## config.mk

```make
export PLATFORM = asap7
export DESIGN_NAME = mcpu_gen_flat
export DESIGN_NICKNAME = d
export VERILOG_FILES = /design/src/rtl/mcpu_gen_pkg.sv /design/src/rtl/mcpu_gen_if.sv /design/src/rtl/mcpu_gen_alu.sv /design/src/rtl/mcpu_gen.sv /design/src/flat_wrapper.sv
export SDC_FILE = /design/constraint.sdc
export NUM_CORES = 1
export LEC_CHECK = 0
export BUFFER_PORTS_ARGS = -buffer_cell BUFx2_ASAP7_75t_R
export CORE_MARGIN = 0.5
export CORE_UTILIZATION = 40
export CORNER = BC
export DETAILED_ROUTE_END_ITERATION = 10
export SYNTH_ARGS = -nofsm -noshare
export SYNTH_HDL_FRONTEND = slang
export SYNTH_SLANG_ARGS = --single-unit
```

## constraint.sdc

```tcl
# times in ps, capacitances in fF
create_clock -name clk -period 290 [get_ports clk]
set_input_delay 14.5 -clock clk [delete_from_list [all_inputs] [get_ports clk]]
set_output_delay 14.5 -clock clk [all_outputs]
set_load 3 [all_outputs]
```

## src/rtl/mcpu_gen_pkg.sv

```systemverilog
// mcpu_gen shared definitions: sequencer state encodings and opcodes.
package mcpu_gen_pkg;

    typedef enum logic [2:0] {
        FETCH = 3'b000,
        STORE = 3'b001,
        ADD   = 3'b010,
        NOR   = 3'b011,
        JNT   = 3'b101,
        HALT  = 3'b111
    } state_e;

    typedef enum logic [1:0] {
        OP_NOR = 2'b00,
        OP_ADD = 2'b01,
        OP_STA = 2'b10,
        OP_JCC = 2'b11
    } opcode_e;

endpackage

```

## src/rtl/mcpu_gen_if.sv

```systemverilog
// mcpu_gen memory bus: unmuxed address/data, write strobe, wait-state ready.
interface mcpu_gen_if #(
    parameter int DW = 8,
    parameter int AW = DW - 2
);
    logic          mem_rdy;
    logic [DW-1:0] data_i;
    logic [AW-1:0] addr_o;
    logic [DW-1:0] data_o;
    logic          we_o;

    modport master (
        input  mem_rdy,
        input  data_i,
        output addr_o,
        output data_o,
        output we_o
    );

    modport slave (
        output mem_rdy,
        output data_i,
        input  addr_o,
        input  data_o,
        input  we_o
    );
endinterface

```

## src/rtl/mcpu_gen_alu.sv

```systemverilog
// mcpu_gen ALU: combinational NOR/ADD returning {carry,result}.
module mcpu_gen_alu #(
    parameter int DW = 8
) (
    input  logic          add_i,
    input  logic [DW-1:0] a_i,
    input  logic [DW-1:0] b_i,
    output logic [DW:0]   res_o
);

    always_comb begin
        res_o = {1'b0, ~(a_i | b_i)};
        if (add_i) begin
            res_o = {1'b0, a_i} + {1'b0, b_i};
        end
    end

endmodule

```

## src/rtl/mcpu_gen.sv

```systemverilog
// mcpu_gen: parametrised accumulator CPU (NOR/ADD/STA/JCC) with
// wait states, write strobe and self-loop halt detection.
module mcpu_gen
    import mcpu_gen_pkg::*;
#(
    parameter int DW       = 8,
    parameter int AW       = DW - 2,
    parameter int HALT_DET = 1
) (
    input  logic       clk,
    input  logic       rst,
    mcpu_gen_if.master mem,
    output logic       halted_o,
    output logic [2:0] state_o
);

    state_e        state_q;
    logic [AW-1:0] adreg_q;
    logic [AW-1:0] pc_q;
    logic [DW-1:0] acc_q;
    logic          carry_q;
    logic          halted_q;
    logic          we_q;

    opcode_e       op;
    logic [AW-1:0] opd;
    logic [DW:0]   alu_res;
    logic          self_loop;

    assign op  = opcode_e'(mem.data_i[DW-1:DW-2]);
    assign opd = mem.data_i[AW-1:0];

    // A taken jump to its own address can never make progress.
    assign self_loop = (HALT_DET != 0) && (opd == adreg_q);

    mcpu_gen_alu #(
        .DW(DW)
    ) u_alu (
        .add_i(state_q == ADD),
        .a_i  (acc_q),
        .b_i  (mem.data_i),
        .res_o(alu_res)
    );

    always_ff @(posedge clk) begin
        if (!rst) begin
            state_q  <= FETCH;
            adreg_q  <= '0;
            pc_q     <= '0;
            acc_q    <= '0;
            carry_q  <= 1'b0;
            halted_q <= 1'b0;
            we_q     <= 1'b0;
        end else if (state_q != HALT && mem.mem_rdy) begin
            unique case (state_q)
                FETCH: begin
                    pc_q    <= adreg_q + 1'b1;
                    adreg_q <= opd;
                    we_q    <= (op == OP_STA);
                    unique case (op)
                        OP_NOR: state_q <= NOR;
                        OP_ADD: state_q <= ADD;
                        OP_STA: state_q <= STORE;
                        OP_JCC: begin
                            if (carry_q) begin
                                state_q <= JNT;
                            end else if (self_loop) begin
                                state_q  <= HALT;
                                halted_q <= 1'b1;
                            end else begin
                                state_q <= FETCH;
                            end
                        end
                        default: state_q <= FETCH;
                    endcase
                end
                STORE, ADD, NOR, JNT: begin
                    adreg_q <= pc_q;
                    state_q <= FETCH;
                    we_q    <= 1'b0;
                    if (state_q == ADD) begin
                        {carry_q, acc_q} <= alu_res;
                    end
                    if (state_q == NOR) begin
                        acc_q <= alu_res[DW-1:0];
                    end
                    if (state_q == JNT) begin
                        carry_q <= 1'b0;
                    end
                end
                default: state_q <= state_q;
            endcase
        end
    end

    assign mem.addr_o = adreg_q;
    assign mem.data_o = acc_q;
    assign mem.we_o   = we_q;
    assign halted_o   = (HALT_DET != 0) ? halted_q : 1'b0;
    assign state_o    = state_q;

endmodule

```

## src/flat_wrapper.sv

```systemverilog
// flat-port wrapper written by rule: the top's interface ports become plain ports
module mcpu_gen_flat import mcpu_gen_pkg::*;
#(
    parameter int DW       = 8,
    parameter int AW       = DW - 2,
    parameter int HALT_DET = 1
)
  (clk, rst, halted_o, state_o, mem_mem_rdy, mem_data_i, mem_addr_o, mem_data_o, mem_we_o);
  mcpu_gen_if #(.DW(DW), .AW(AW)) mem_i ();
  input  logic clk;
  input  logic rst;
  output logic halted_o;
  output logic [2:0] state_o;
  input wire logic [$bits(mem_i.mem_rdy)-1:0] mem_mem_rdy;
  input wire logic [$bits(mem_i.data_i)-1:0] mem_data_i;
  output wire logic [$bits(mem_i.addr_o)-1:0] mem_addr_o;
  output wire logic [$bits(mem_i.data_o)-1:0] mem_data_o;
  output wire logic [$bits(mem_i.we_o)-1:0] mem_we_o;
  assign mem_i.mem_rdy = mem_mem_rdy;
  assign mem_i.data_i = mem_data_i;
  assign mem_addr_o = mem_i.addr_o;
  assign mem_data_o = mem_i.data_o;
  assign mem_we_o = mem_i.we_o;
  mcpu_gen #(.DW(DW), .AW(AW), .HALT_DET(HALT_DET)) u_core (.clk(clk), .rst(rst), .mem(mem_i), .halted_o(halted_o), .state_o(state_o));
endmodule
```

== After elaboration in Yosys (flattened, before gate mapping) ==
Index checks and enable logic that the tools add are counted.

* Flip-flop bits (word level): 26
* Bits of input ports: 11
* Bits in read-only memories: 0
* Word-level logic and storage cells: 44
* Output and inout port bits: 19
* Bits in latches: 0
* Memories: 0
* Memory bits (writable): 0

* Equal/unequal tests: 9
* Shift operators: 0
* Multipliers: 0
* Reductions and logical operators: 12
* Add/subtract/negate cells: 2
* Bitwise logic cells: 3
* Muxes and demuxes: 11
* Magnitude comparators: 0
* Div/mod/pow operators: 0

{| class="wikitable"
|+ Operator list
! cell !! count
|-
| 8-bit two-way mux || 2
|-
| 3-bit one-hot mux with 4 select lines || 1
|-
| 6-bit one-hot mux with 2 select lines || 1
|-
| 8-bit by 8-bit adder with 9-bit output || 1
|-
| 9-bit two-way mux || 1
|-
| 8-bit NOT || 1
|-
| 8-bit bitwise OR || 1
|-
| 6-bit by 1-bit adder with 6-bit output, second input constant || 1
|-
| 3-bit by 2-bit == test with 1-bit output, second input constant || 2
|-
| 6-bit == test || 1
|-
| 3-bit two-way mux || 2
|-
| 3-bit one-hot mux with 2 select lines || 1
|-
| 3-bit AND reduction || 2
|-
| 2-bit nonzero test || 3
|-
| 5-bit AND reduction || 1
|-
| 2-bit == test, second input constant || 2
|-
| 2-bit AND reduction || 2
|-
| 4-bit OR reduction || 1
|-
| 3-bit by 1-bit == test with 1-bit output, second input constant || 1
|-
| 3-bit == test, second input constant || 1
|-
| 3-bit zero test || 1
|-
| 3-bit inequality test, second input constant || 1
|-
| 2-bit by 1-bit == test with 1-bit output, second input constant || 1
|-
| 2-bit zero test || 1
|-
| other kinds (4) || 5
|}

== Depth between registers and ports, before layout ==
Gate-level depths: netlist of the first run.

* Word-level depth: 5
* Gate-level depth with buffers: 9
* Depth with buffers taken out: 9

== Cells and area by module ==
Synthesis of the first run repeated with hierarchy kept, for this count alone.

* Cells, all modules: 260
* Area total of the unflattened synthesis: 30.079 sq um

{| class="wikitable"
|+ By module, submodules not included
! module !! cells each !! times used !! area an instance (sq um) !! seq. area each (sq um)
|-
| mcpu_gen || 170 || 1 || 20.427 || 7.582
|-
| mcpu_gen_alu || 90 || 1 || 9.652 || 0.000
|}

== Least setup slack after synthesis of the first run ==
No wires, ideal clock.

* Kind: flip-flop to flip-flop
* Start: register u_core.acc_q[0] (netlist: u_core.mem.data_o[0])
* End: register u_core.carry_q
* Arrival time: 218.2 ps
* Period minus slack after synthesis: 231.7 ps
* Path slack: 58.3 ps
* Stages on the path, launching flop included: 10
* Library setup time: 13.6 ps
* Path through: DFFHQNx1 > INVx1 > AND2x2 > FAx1 > MAJx2 > AO21x1 > OR3x1 > OA211x2 > OR4x1 > AOI21x1

* Cells in the longest elaborated chain, start to end: 4

{| class="wikitable"
|+ Ends and longest elaborated chain
! what !! RTL line !! source
|-
| from (decl) || mcpu_gen.sv:20 || <nowiki>logic [DW-1:0] acc_q;</nowiki>
|-
| from (signal assigned) || mcpu_gen.sv:82 || <nowiki>{carry_q, acc_q} <= alu_res;</nowiki>
|-
| from (signal assigned) || mcpu_gen.sv:85 || <nowiki>acc_q <= alu_res[DW-1:0];</nowiki>
|-
| 8-bit by 8-bit adder with 9-bit output || mcpu_gen_alu.sv:14 || <nowiki>res_o = {1'b0, a_i} + {1'b0, b_i};</nowiki>
|-
| 9-bit two-way mux || mcpu_gen_alu.sv:13 || <nowiki>if (add_i) begin</nowiki>
|-
| 1-bit two-way mux || mcpu_gen.sv:81 || <nowiki>if (state_q == ADD) begin</nowiki>
|-
| 1-bit two-way mux || mcpu_gen.sv:87 || <nowiki>if (state_q == JNT) begin</nowiki>
|-
| to (signal assigned) || mcpu_gen.sv:82 ||
|-
| to (decl) || mcpu_gen.sv:21 || <nowiki>logic carry_q;</nowiki>
|}

No other way between the ends. The select of a mux whose other input is x is not followed.
A chain may end at the register's enable or synchronous reset.

== Worst setup path in the final report of the first run ==
Ends and elaborated chain as after synthesis.

==> results of run 1 <==
power groups by stage:
stage          Clock (mW)  Combinational (mW)  Sequential, mW
5_1_grt            0.0714               0.101           0.155
2_1_floorplan           0              0.0844           0.157
3_5_place_dp            0              0.0976           0.160
4_1_cts            0.0678              0.0979           0.155
3_3_place_gp            0              0.0978           0.160
6_report           0.0671              0.0976           0.155
sequential cells by signal, indices dropped and copies added (netlist names):
register and count:
u_core.state_o 3, u_core.halted_o 1, u_core.pc_q 6, u_core.carry_q 1
u_core.mem.data_o 8, u_core.mem.we_o 1, u_core.mem.addr_o 6
final cells by class:
cell class                      count  area (sq um)  share of cell area (%)
Tap cell                           60          1.75                    5.62
Multi-Input combinational cell    161          17.8                    57.2
Clock buffer                        4         0.335                    1.08
Inverter                           30          1.36                    4.36
Timing Repair Buffer               31          2.29                    7.36
Sequential cell                    26          7.58                    24.4
layout by cell type, fill, tap and decap left out, types with 4 or more instances in the layout:
master / synthesis / layout
OR4x1: 4 / 4
BUFx2: 8 / 32
INVx1: 27 / 27
AND4x1: 4 / 4
NAND2x1: 19 / 19
OR3x1: 7 / 7
AO21x1: 18 / 18
AND2x2: 14 / 14
AOI211x1: 6 / 6
AND3x1: 8 / 8
MAJx2: 4 / 4
OAI21x1: 4 / 4
OA21x2: 14 / 14
XNOR2x2: 10 / 10
DFFHQNx1: 26 / 26
OA211x2: 15 / 15
NOR2x1: 8 / 8
routing by layer:
layer	part of all wire (%)	vias to the layer above
M5	2.5	0
M7	0	-
M3	49	96
M4	5.9	25
M2	42	1162
M6	0	0
M1	-	834
worst max-delay path by stage:
stage	slack, ps	cells after the start	to
5_1_grt	42	9	u_core.carry_q$_SDFFE_PN0P_
6_report	51	9	u_core.carry_q$_SDFFE_PN0P_
4_1_cts	51	9	u_core.carry_q$_SDFFE_PN0P_
3_5_place_dp	59	9	u_core.carry_q$_SDFFE_PN0P_
3_3_place_gp	62	9	u_core.carry_q$_SDFFE_PN0P_
2_1_floorplan	58	9	u_core.carry_q$_SDFFE_PN0P_
cells by family after synthesis:
group / after synthesis / share of synthesized area (%)
simple gates: 69 / 22.6
buf+inv: 43 / 8.66
compound gates: 72 / 30.1
fa+ha+maj: 5 / 2.62
flops: 26 / 27.3
xor+xnor: 15 / 8.81
critical path, cell delays in order (launching register included):
cell and delay [ps]:
DFFHQNx1 43, INVx1 14, AND2x2 18, FAx1 18, MAJx2 24, AO21x1 24, OR3x1 23, OA211x2 25
OR4x1 28, AOI21x1 8
through the flow:
stage	power, mW	utilization [%]
after floorplan	0.241	-
after global placement	0.257	46.0
after detailed placement	0.257	46.0
after CTS	0.320	46.5
after global routing	0.328	46.5
final	0.319	46.5
==> flow_summary.yaml, run 1 <==
final_layout:
  final_cell_area_sq_um: 31.1
  syn_to_final_growth_pct: 12.0
  final_layout_size_suffix_gt1_share_pct: 40.9
  antennaDiodeCount: 0
  nNetsFinal: 265
  fillers: 369
  stdcell_count: 312
worst_setup_path:
  regToRegSetupSlack_ps: 51
  critPathKind: "reg -> reg"
  cp.arrival_ps: 266
  reg2reg_from: "u_core.mem.data_o[0]$_SDFFE_PN0P_"
  cp-startpoint: "u_core.mem.data_o[0]$_SDFFE_PN0P_"
  reg2reg_to: "u_core.carry_q$_SDFFE_PN0P_"
  cp-start-kind: "register"
  r2r_cells: 9
  cp_max_fo: 5
  endpoint_kind: "register"
  crit_required_ps: 317
clock_tree:
  postCtsSetupRepairBufs: 0
  clk_latency_ps: 38
  cts_buffers: 3
  post_cts_resized: 0
  h-tree-depth: 1
  root_buffer: "BUFx2"
  path_clk_slew_ps: 35
  cts_buffer_depth: 2
  clkSinkCount: 26
  cts_hold_buf: 0
  cts_tree: "built"
route:
  ant_nets: 0
  wl_m4_microns: 33
  drt-initial-drc-count: 54
  firstDrtPassIters: 4
  wirelength_m2_microns: 237
  drc: 0
  postRouteWirelength_microns: 561
  route.m3.wl_microns: 276
  vias: 2117
  vias_per_cell: 6.79
  wl_per_cell_microns: 1.80
global_route:
  grt_pass1_vias: 1930
  m3_usage_pct: 16.0
  grt_busiest_layer: "M2"
  m4_usage_pct: 1.36
  track_usage_pct: 8.03
  grt-ovfl-total: 0
  grt_use_m2_pct: 19.3
  grt_max_degree: 22
  grt_pass1_wl_microns: 896
timing:
  hold-worst-slack_ps: 3.21
  slew_headroom_pct: 72.6
  finalMaxSlewViolations: 0
  tns_ps: 0
  hold_viol: 0
  worstMarginPinSlew_ps: 87.7
  period_minus_slack_ps: 239
  fin_ws_ps: 50.5
  rsz0062_at_grt: "no"
  skew_ps: 3.36
  min_period_over_period_pct: 82.6
  setup_viol: 0
  max_clock_freq_mhz: 4180
synthesis:
  synth_top_cell_by_area: "DFFHQNx1"
  synth.top_cell.area_share_pct: 27.3
  yosysMostFrequentCell: "INVx1"
  ys_ff_latch: 26
  ys_warn_count: 1
  synth.distinct_cells: 32
  synthTopCellsByArea: "DFFHQNx1 (27%), OA211x2 (6.3%), NAND2x1 (6.0%)"
  ys_top_cells_by_count: "INVx1 (27), DFFHQNx1 (26), NAND2x1 (19)"
  avgSynthCellArea_sq_um: 0.121
  ys_seq_area_share_pct: 27.3
  synthCells: 230
  synth_ff_type: "DFFHQNx1"
  synthesis.area_sq_um: 27.8
  async_reset_ff_share_pct: 0
  mappedNetlistNets: 242
placed_design:
  gp_congestion: 0.533
  placed_cell_area_sq_um: 30.8
  dp_hpwl_microns: 419
  io_buffers: 29
  place_ws_ps: 59.4
  dp.cells: 308
power_and_ir_drop:
  power.internal_mw: 0.215
  sw_frac_of_total_pct: 32.8
  clockPowerShare_pct: 21.0
  p_comb_share_pct: 30.6
  p_per_area_nw_per_um2: 10300
  p_sw_mw: 0.105
  vdd_drop_max_v: 0.00240
  p_seq_share_pct: 48.4
  cellLeakagePower_nw: 19.9
worst_hold_path:
  holdPathStages: 3
  holdPathEnd: "u_core.carry_q$_SDFFE_PN0P_"
  min_from: "mem_mem_rdy"
  hp-class: "in -> reg"
die:
  core-area_sq_um: 66.9
  io_pins: 30
  dieArea_sq_um: 87.1
  rows: 30
  start_util_pct: 41.5
  fp.dieW_microns: 9.34
  fp.dieH_microns: 9.34
outcome:
  status: "finished clean"
flow_run:
  maxCapViolCount: 0
Power figures use the tool's default switching activity.
==> run 2: changes to the inputs <==
==> constraint.sdc (replaced) <==
# times in ps, capacitances in fF
create_clock -name clk -period 205 [get_ports clk]
set_input_delay 10.25 -clock clk [delete_from_list [all_inputs] [get_ports clk]]
set_output_delay 10.25 -clock clk [all_outputs]
set_load 3 [all_outputs]
==> flow_summary.yaml, run 2 (synthesis gave the netlist of run 1 again) <==
clock_tree:
  clk_latency_ps: 40
  cts_buffers: 3
  h-tree-depth: 1
  cts_buffer_depth: 2
  path_clk_slew_ps: 38
  clkSinkCount: 26
  cts_tree: "built"
  root_buffer: "BUFx2"
timing:
  hold-worst-slack_ps: 2.98
  slew_headroom_pct: 80.5
  finalMaxSlewViolations: 0
  max_clock_freq_mhz: 4460
  fin_ws_ps: -19.2
  setup_viol: 3
  min_period_over_period_pct: 109
  skew_ps: 3.75
  worstMarginPinSlew_ps: 62.3
  hold_viol: 0
  rsz0062_at_grt: "yes"
  period_minus_slack_ps: 224
worst_setup_path:
  cp_max_fo: 3
  endpoint_kind: "register"
  critical_path.slowest_cell: "DFFHQNx1"
  reg2reg_to: "u_core.carry_q$_SDFFE_PN0P_"
  cp.arrival_ps: 252
  cp_cell_sequence: "INVx2 -> AND2x4 -> FAx1 -> MAJx2 -> AO21x2 -> OR3x1 -> OA211x2 -> OR4x1 -> AOI21x1"
  critPathKind: "reg -> reg"
  regToRegSetupSlack_ps: -19
  reg2reg_from: "u_core.mem.data_o[0]$_SDFFE_PN0P_"
  cp-start-kind: "register"
  r2r_cells: 9
  max_stage_delay_ps: 45
  crit_required_ps: 233
final_layout:
  final_layout_size_suffix_gt1_share_pct: 47.7
  final_common_cell: "BUFx2"
  final_cell_mix: "BUFx2 (34), DFFHQNx1 (26), INVx1 (25), BUFx3 (23), NAND2x1 (18)"
  regArea_sq_um: 7.58
  largest_reg_flops: 8
  final_cell_area_sq_um: 33.5
  syn_to_final_growth_pct: 20.6
  nNetsFinal: 290
  fillers: 364
  multi_input_area_sq_um: 17.9
  antennaDiodeCount: 0
route:
  postRouteWirelength_microns: 579
  wl_m4_microns: 38
  ant_nets: 0
  vias_per_cell: 6.56
  drt-initial-drc-count: 75
  wirelength_m2_microns: 240
  route.m3.wl_microns: 285
  firstDrtPassIters: 3
  drc: 0
  wl_per_cell_microns: 1.72
  vias: 2212
power_and_ir_drop:
  cellLeakagePower_nw: 23.0
  vdd_drop_max_v: 0.00372
  p_per_area_nw_per_um2: 13800
  power.total_mw: 0.464
die:
  core-area_sq_um: 66.9
  fp.dieH_microns: 9.34
  rows: 30
  dieArea_sq_um: 87.1
  io_pins: 30
  start_util_pct: 41.5
  fp.dieW_microns: 9.34
worst_hold_path:
  min_from: "rst"
  holdPathStages: 2
  hp-class: "in -> reg"
  holdPathEnd: "u_core.halted_o$_SDFFE_PN0P_"
global_route:
  grt_busiest_layer: "M2"
  grt_pass1_vias: 2068
  grt_pass1_wl_microns: 940
  grt_max_degree: 22
  track_usage_pct: 8.47
  grt-ovfl-total: 0
  m3_usage_pct: 17.0
  grt_use_m2_pct: 20.0
  m4_usage_pct: 2.02
outcome:
  status: "finished with violations"
  violations: "negative setup slack"
placed_design:
  dp_hpwl_microns: 433
  io_buffers: 29
  gp_congestion: 0.552
  placed_cell_area_sq_um: 32.8
flow_run:
  maxCapViolCount: 0
-- run 2: cell types whose count changed in the layout (fill, tap and decap cells not counted) --
cell / change
NAND2x2: +1
INVx1: -2
AO21x1: -1
INVx2: +2
INVx3: +1
AO21x2: +1
BUFx6f: +2
AND2x2: -1
BUFx2: +2
NAND2x1: -1
AND2x4: +1
BUFx3: +21
BUFx4f: -1
-- run 2: stage by stage --
stage	worst slack (ps)	util (%)	std cells	TNS, ps
4_1_cts	-18.5	50.0	337	-37.4
3_3_place_gp	-12.0	49.0	330	-23.1
3_5_place_dp	-12.6	49.0	330	-25.4
5_1_grt	-24.3	50.1	337	-55.6
2_1_floorplan	-16.9	-	230	-31.1
6_report	-19.2	50.1	337	-39.4
-- run 2: worst max-delay path: cells and delay by family, from the launching register on --
family	cells	cell delay [ps]
and+or+nand+nor	3	62
AOI/OAI and AO/OA	3	54
DFF	1	45
adders and majority gates	2	42
buffers and inverters	1	9
-- run 2: final cells by class --
type | count | share of cell area, %
clock inverters | 1 | 0.218
flip-flops and latches | 26 | 22.6
multi-input cells | 161 | 53.5
repair buffers | 56 | 13.6
well taps | 60 | 5.22
inverters | 30 | 4.13
clock buffers | 3 | 0.653
-- run 2: metal layers --
metal,share of wire (%),vias up
M7,0,-
M6,0,0
M5,2.4,0
M4,6.6,23
M3,49,110
M2,41,1196
M1,-,883
-- run 2: worst max path at each step --
stage | startpoint | end | slack [ps] | cells past startpoint
after global placement | u_core.mem.data_o[0]$_SDFFE_PN0P_ | u_core.carry_q$_SDFFE_PN0P_ | -12 | 9
after detailed placement | u_core.mem.data_o[0]$_SDFFE_PN0P_ | u_core.carry_q$_SDFFE_PN0P_ | -13 | 9
after floorplan | u_core.mem.data_o[0]$_SDFFE_PN0P_ | u_core.carry_q$_SDFFE_PN0P_ | -17 | 9
after CTS | u_core.mem.data_o[0]$_SDFFE_PN0P_ | u_core.carry_q$_SDFFE_PN0P_ | -19 | 9
after global routing | u_core.mem.data_o[0]$_SDFFE_PN0P_ | u_core.carry_q$_SDFFE_PN0P_ | -24 | 9
final | u_core.mem.data_o[0]$_SDFFE_PN0P_ | u_core.carry_q$_SDFFE_PN0P_ | -19 | 9
-- run 2: where the power goes --
group          leakage, nW  internal (mW)  total (mW)  switching (mW)
Sequential            4.24          0.205       0.215         0.00941
Clock                0.179         0.0233      0.0905          0.0672
Combinational         18.6         0.0793       0.159          0.0793
-- run 2: what timing repair did --
action | 4_1_cts | 5_1_grt
gates cloned | 0 | 0
resized for setup | 1 | 1
hold buffers | 2 | 0
pin swaps | 2 | 0
endpoints found under the setup margin | 3 | 3
hold endpoints to repair | 2 | 0
setup buffers | 1 | 0
==> run 3: changes to the inputs <==
--- a/config.mk
+++ b/config.mk
@@ -10,6 +10,7 @@
 export CORE_UTILIZATION = 40
 export CORNER = BC
 export DETAILED_ROUTE_END_ITERATION = 10
+export SLEW_MARGIN = 20
 export SYNTH_ARGS = -nofsm -noshare
 export SYNTH_HDL_FRONTEND = slang
 export SYNTH_SLANG_ARGS = --single-unit
==> constraint.sdc (replaced) <==
# times in ps, capacitances in fF
create_clock -name clk -period 205 [get_ports clk]
set_input_delay 30.75 -clock clk [delete_from_list [all_inputs] [get_ports clk]]
set_output_delay 30.75 -clock clk [all_outputs]
set_load 3 [all_outputs]
==> flow_summary.yaml, run 3 (synthesis gave the netlist of run 1 again) <==
die:
  fp.dieW_microns: 9.34
  io_pins: 30
  rows: 30
  dieArea_sq_um: 87.1
  core-area_sq_um: 66.9
  fp.dieH_microns: 9.34
  start_util_pct: 41.5
worst_setup_path:
  reg2reg_to: "u_core.carry_q$_SDFFE_PN0P_"
  r2r_cells: 9
  crit_required_ps: 235
  cp-start-kind: "register"
  endpoint_kind: "register"
  cp_top_family: "simple AND/OR/NAND/NOR gates"
  cp.depth: 9
  critPathKind: "reg -> reg"
  critical_path.slowest_cell: "DFFHQNx1"
  endpoint: "u_core.carry_q$_SDFFE_PN0P_"
  crit_buf_inv: 1
  cp-startpoint: "u_core.mem.data_o[0]$_SDFFE_PN0P_"
  max_stage_delay_ps: 46
  reg2reg_from: "u_core.mem.data_o[0]$_SDFFE_PN0P_"
  regToRegSetupSlack_ps: -16
  cp_cell_sequence: "INVx2 -> AND2x4 -> FAx1 -> MAJx2 -> AO21x2 -> OR3x1 -> OA211x2 -> OR4x1 -> AOI21x1"
  cp.arrival_ps: 251
  cp_max_fo: 3
power_and_ir_drop:
  cellLeakagePower_nw: 23.0
  sw_frac_of_total_pct: 33.1
  vdd_drop_max_v: 0.00483
  p_per_area_nw_per_um2: 13700
  power.total_mw: 0.462
  clockPowerShare_pct: 19.1
  p_seq_share_pct: 46.6
  p_comb_share_pct: 34.3
  power.internal_mw: 0.309
  p_sw_mw: 0.153
final_layout:
  final_common_cell: "BUFx2"
  largest_reg_flops: 8
  syn_to_final_growth_pct: 21.2
  nNetsFinal: 293
  antennaDiodeCount: 0
  regArea_sq_um: 7.58
  final_layout_size_suffix_gt1_share_pct: 47.9
  fillers: 379
  final_cell_mix: "BUFx2 (32), BUFx3 (29), DFFHQNx1 (26), INVx1 (25), NAND2x1 (19)"
  multi_input_area_sq_um: 17.9
  stdcell_count: 340
clock_tree:
  clk_latency_ps: 39
  post_cts_resized: 0
  root_buffer: "BUFx2"
  cts_buffers: 3
  cts_buffer_depth: 2
  clkSinkCount: 26
  h-tree-depth: 1
  cts_tree: "built"
  path_clk_slew_ps: 36
timing:
  period_minus_slack_ps: 221
  max_clock_freq_mhz: 4530
  fin_ws_ps: -16.0
  rsz0062_at_grt: "yes"
  skew_ps: 3.05
  min_period_over_period_pct: 108
  hold_viol: 0
  worstMarginPinSlew_ps: 61.7
  slew_headroom_pct: 80.7
  finalMaxSlewViolations: 0
  setup_viol: 3
placed_design:
  gp_congestion: 0.558
  dp_hpwl_microns: 440
  dp.cells: 335
  io_buffers: 29
route:
  vias_per_cell: 6.45
  firstDrtPassIters: 2
  drc: 0
  postRouteWirelength_microns: 562
  ant_nets: 0
  vias: 2193
  drt-initial-drc-count: 35
  wl_per_cell_microns: 1.65
outcome:
  status: "finished with violations"
  violations: "negative setup slack"
global_route:
  grt_pass1_wl_microns: 938
  grt-ovfl-total: 0
  grt_pass1_vias: 2064
  grt_max_degree: 22
  track_usage_pct: 8.39
flow_run:
  maxCapViolCount: 0
worst_hold_path:
  hp-class: "in -> reg"
## run 3: changes by cell type in the layout (fill, tap and decap cells not counted)
cell	change
BUFx2	-2
BUFx3	+6
BUFx6f	-1
NAND2x1	+1
NAND2x2	-1
## run 3: what timing repair did
| item | 4_1_cts | 5_1_grt |
|---|---|---|
| pin swaps | 1 | 1 |
| hold buffers | 0 | 0 |
| setup buffers | 0 | 1 |
| cloned | 0 | 0 |
| endpoints found under the setup margin | 3 | 3 |
## run 3: final cells by class
class,instances,share of cell area [%]
clock inverters,1,0.216
repair buffers,59,14.2
inverters,30,4.11
flip-flops and latches,26,22.5
well taps,60,5.19
multi-input cells,161,53.1
clock buffers,3,0.649
## run 3: how the worst min path moves through the flow
stage	cells after the start	endpoint	start	slack [ps]
floorplan	2	u_core.state_o[1]$_SDFFE_PN0P_	rst	43
global placement	1	u_core.mem.addr_o[2]$_SDFFE_PN0P_	u_core.mem.addr_o[2]$_SDFFE_PN0P_	46
detailed placement	1	u_core.mem.addr_o[2]$_SDFFE_PN0P_	u_core.mem.addr_o[2]$_SDFFE_PN0P_	46
CTS	3	u_core.carry_q$_SDFFE_PN0P_	mem_mem_rdy	17
global route	3	u_core.carry_q$_SDFFE_PN0P_	mem_mem_rdy	17
finish	3	u_core.carry_q$_SDFFE_PN0P_	mem_mem_rdy	18
## run 3: stage by stage
stage	hold WS [ps]	TNS [ps]	setup slack, ps	instance area, sq um	util, %
3_3_place_gp	45.7	-37.8	-11.9	33.3	49.8
6_report	17.7	-25.3	-16.0	33.7	50.3
5_1_grt	17.3	-43.1	-21.4	33.7	50.3
4_1_cts	16.7	-32.0	-17.7	33.6	50.2
2_1_floorplan	42.9	-36.9	-18.8	27.9	-
3_5_place_dp	46.2	-41.7	-13.6	33.3	49.8
## run 3: power groups by stage
stage	combinational (mW)	sequential, mW	clock (mW)
after floorplan	0.120	0.222	0
after global placement	0.158	0.222	0
after detailed placement	0.158	0.222	0
after CTS	0.159	0.215	0.0909
after global routing	0.165	0.216	0.0948
final	0.158	0.215	0.0880
## run 3: per-layer routing
metal / vias up / routed length (microns) / part of all wire (%) / GRT usage, %
M6: 0 / 0 / 0 / 0
M7: - / 0 / 0 / 0
M5: 0 / 12 / 2.1 / 1.32
M4: 20 / 43 / 7.7 / 2.44
M3: 116 / 271 / 48 / 17.3
M1: 888 / - / - / -
M2: 1169 / 234 / 42 / 19.4
## run 3: tightest hold or removal path, cell delays in order
cell     delay, ps
BUFx2           16
AO21x1          16
AOI21x1          7
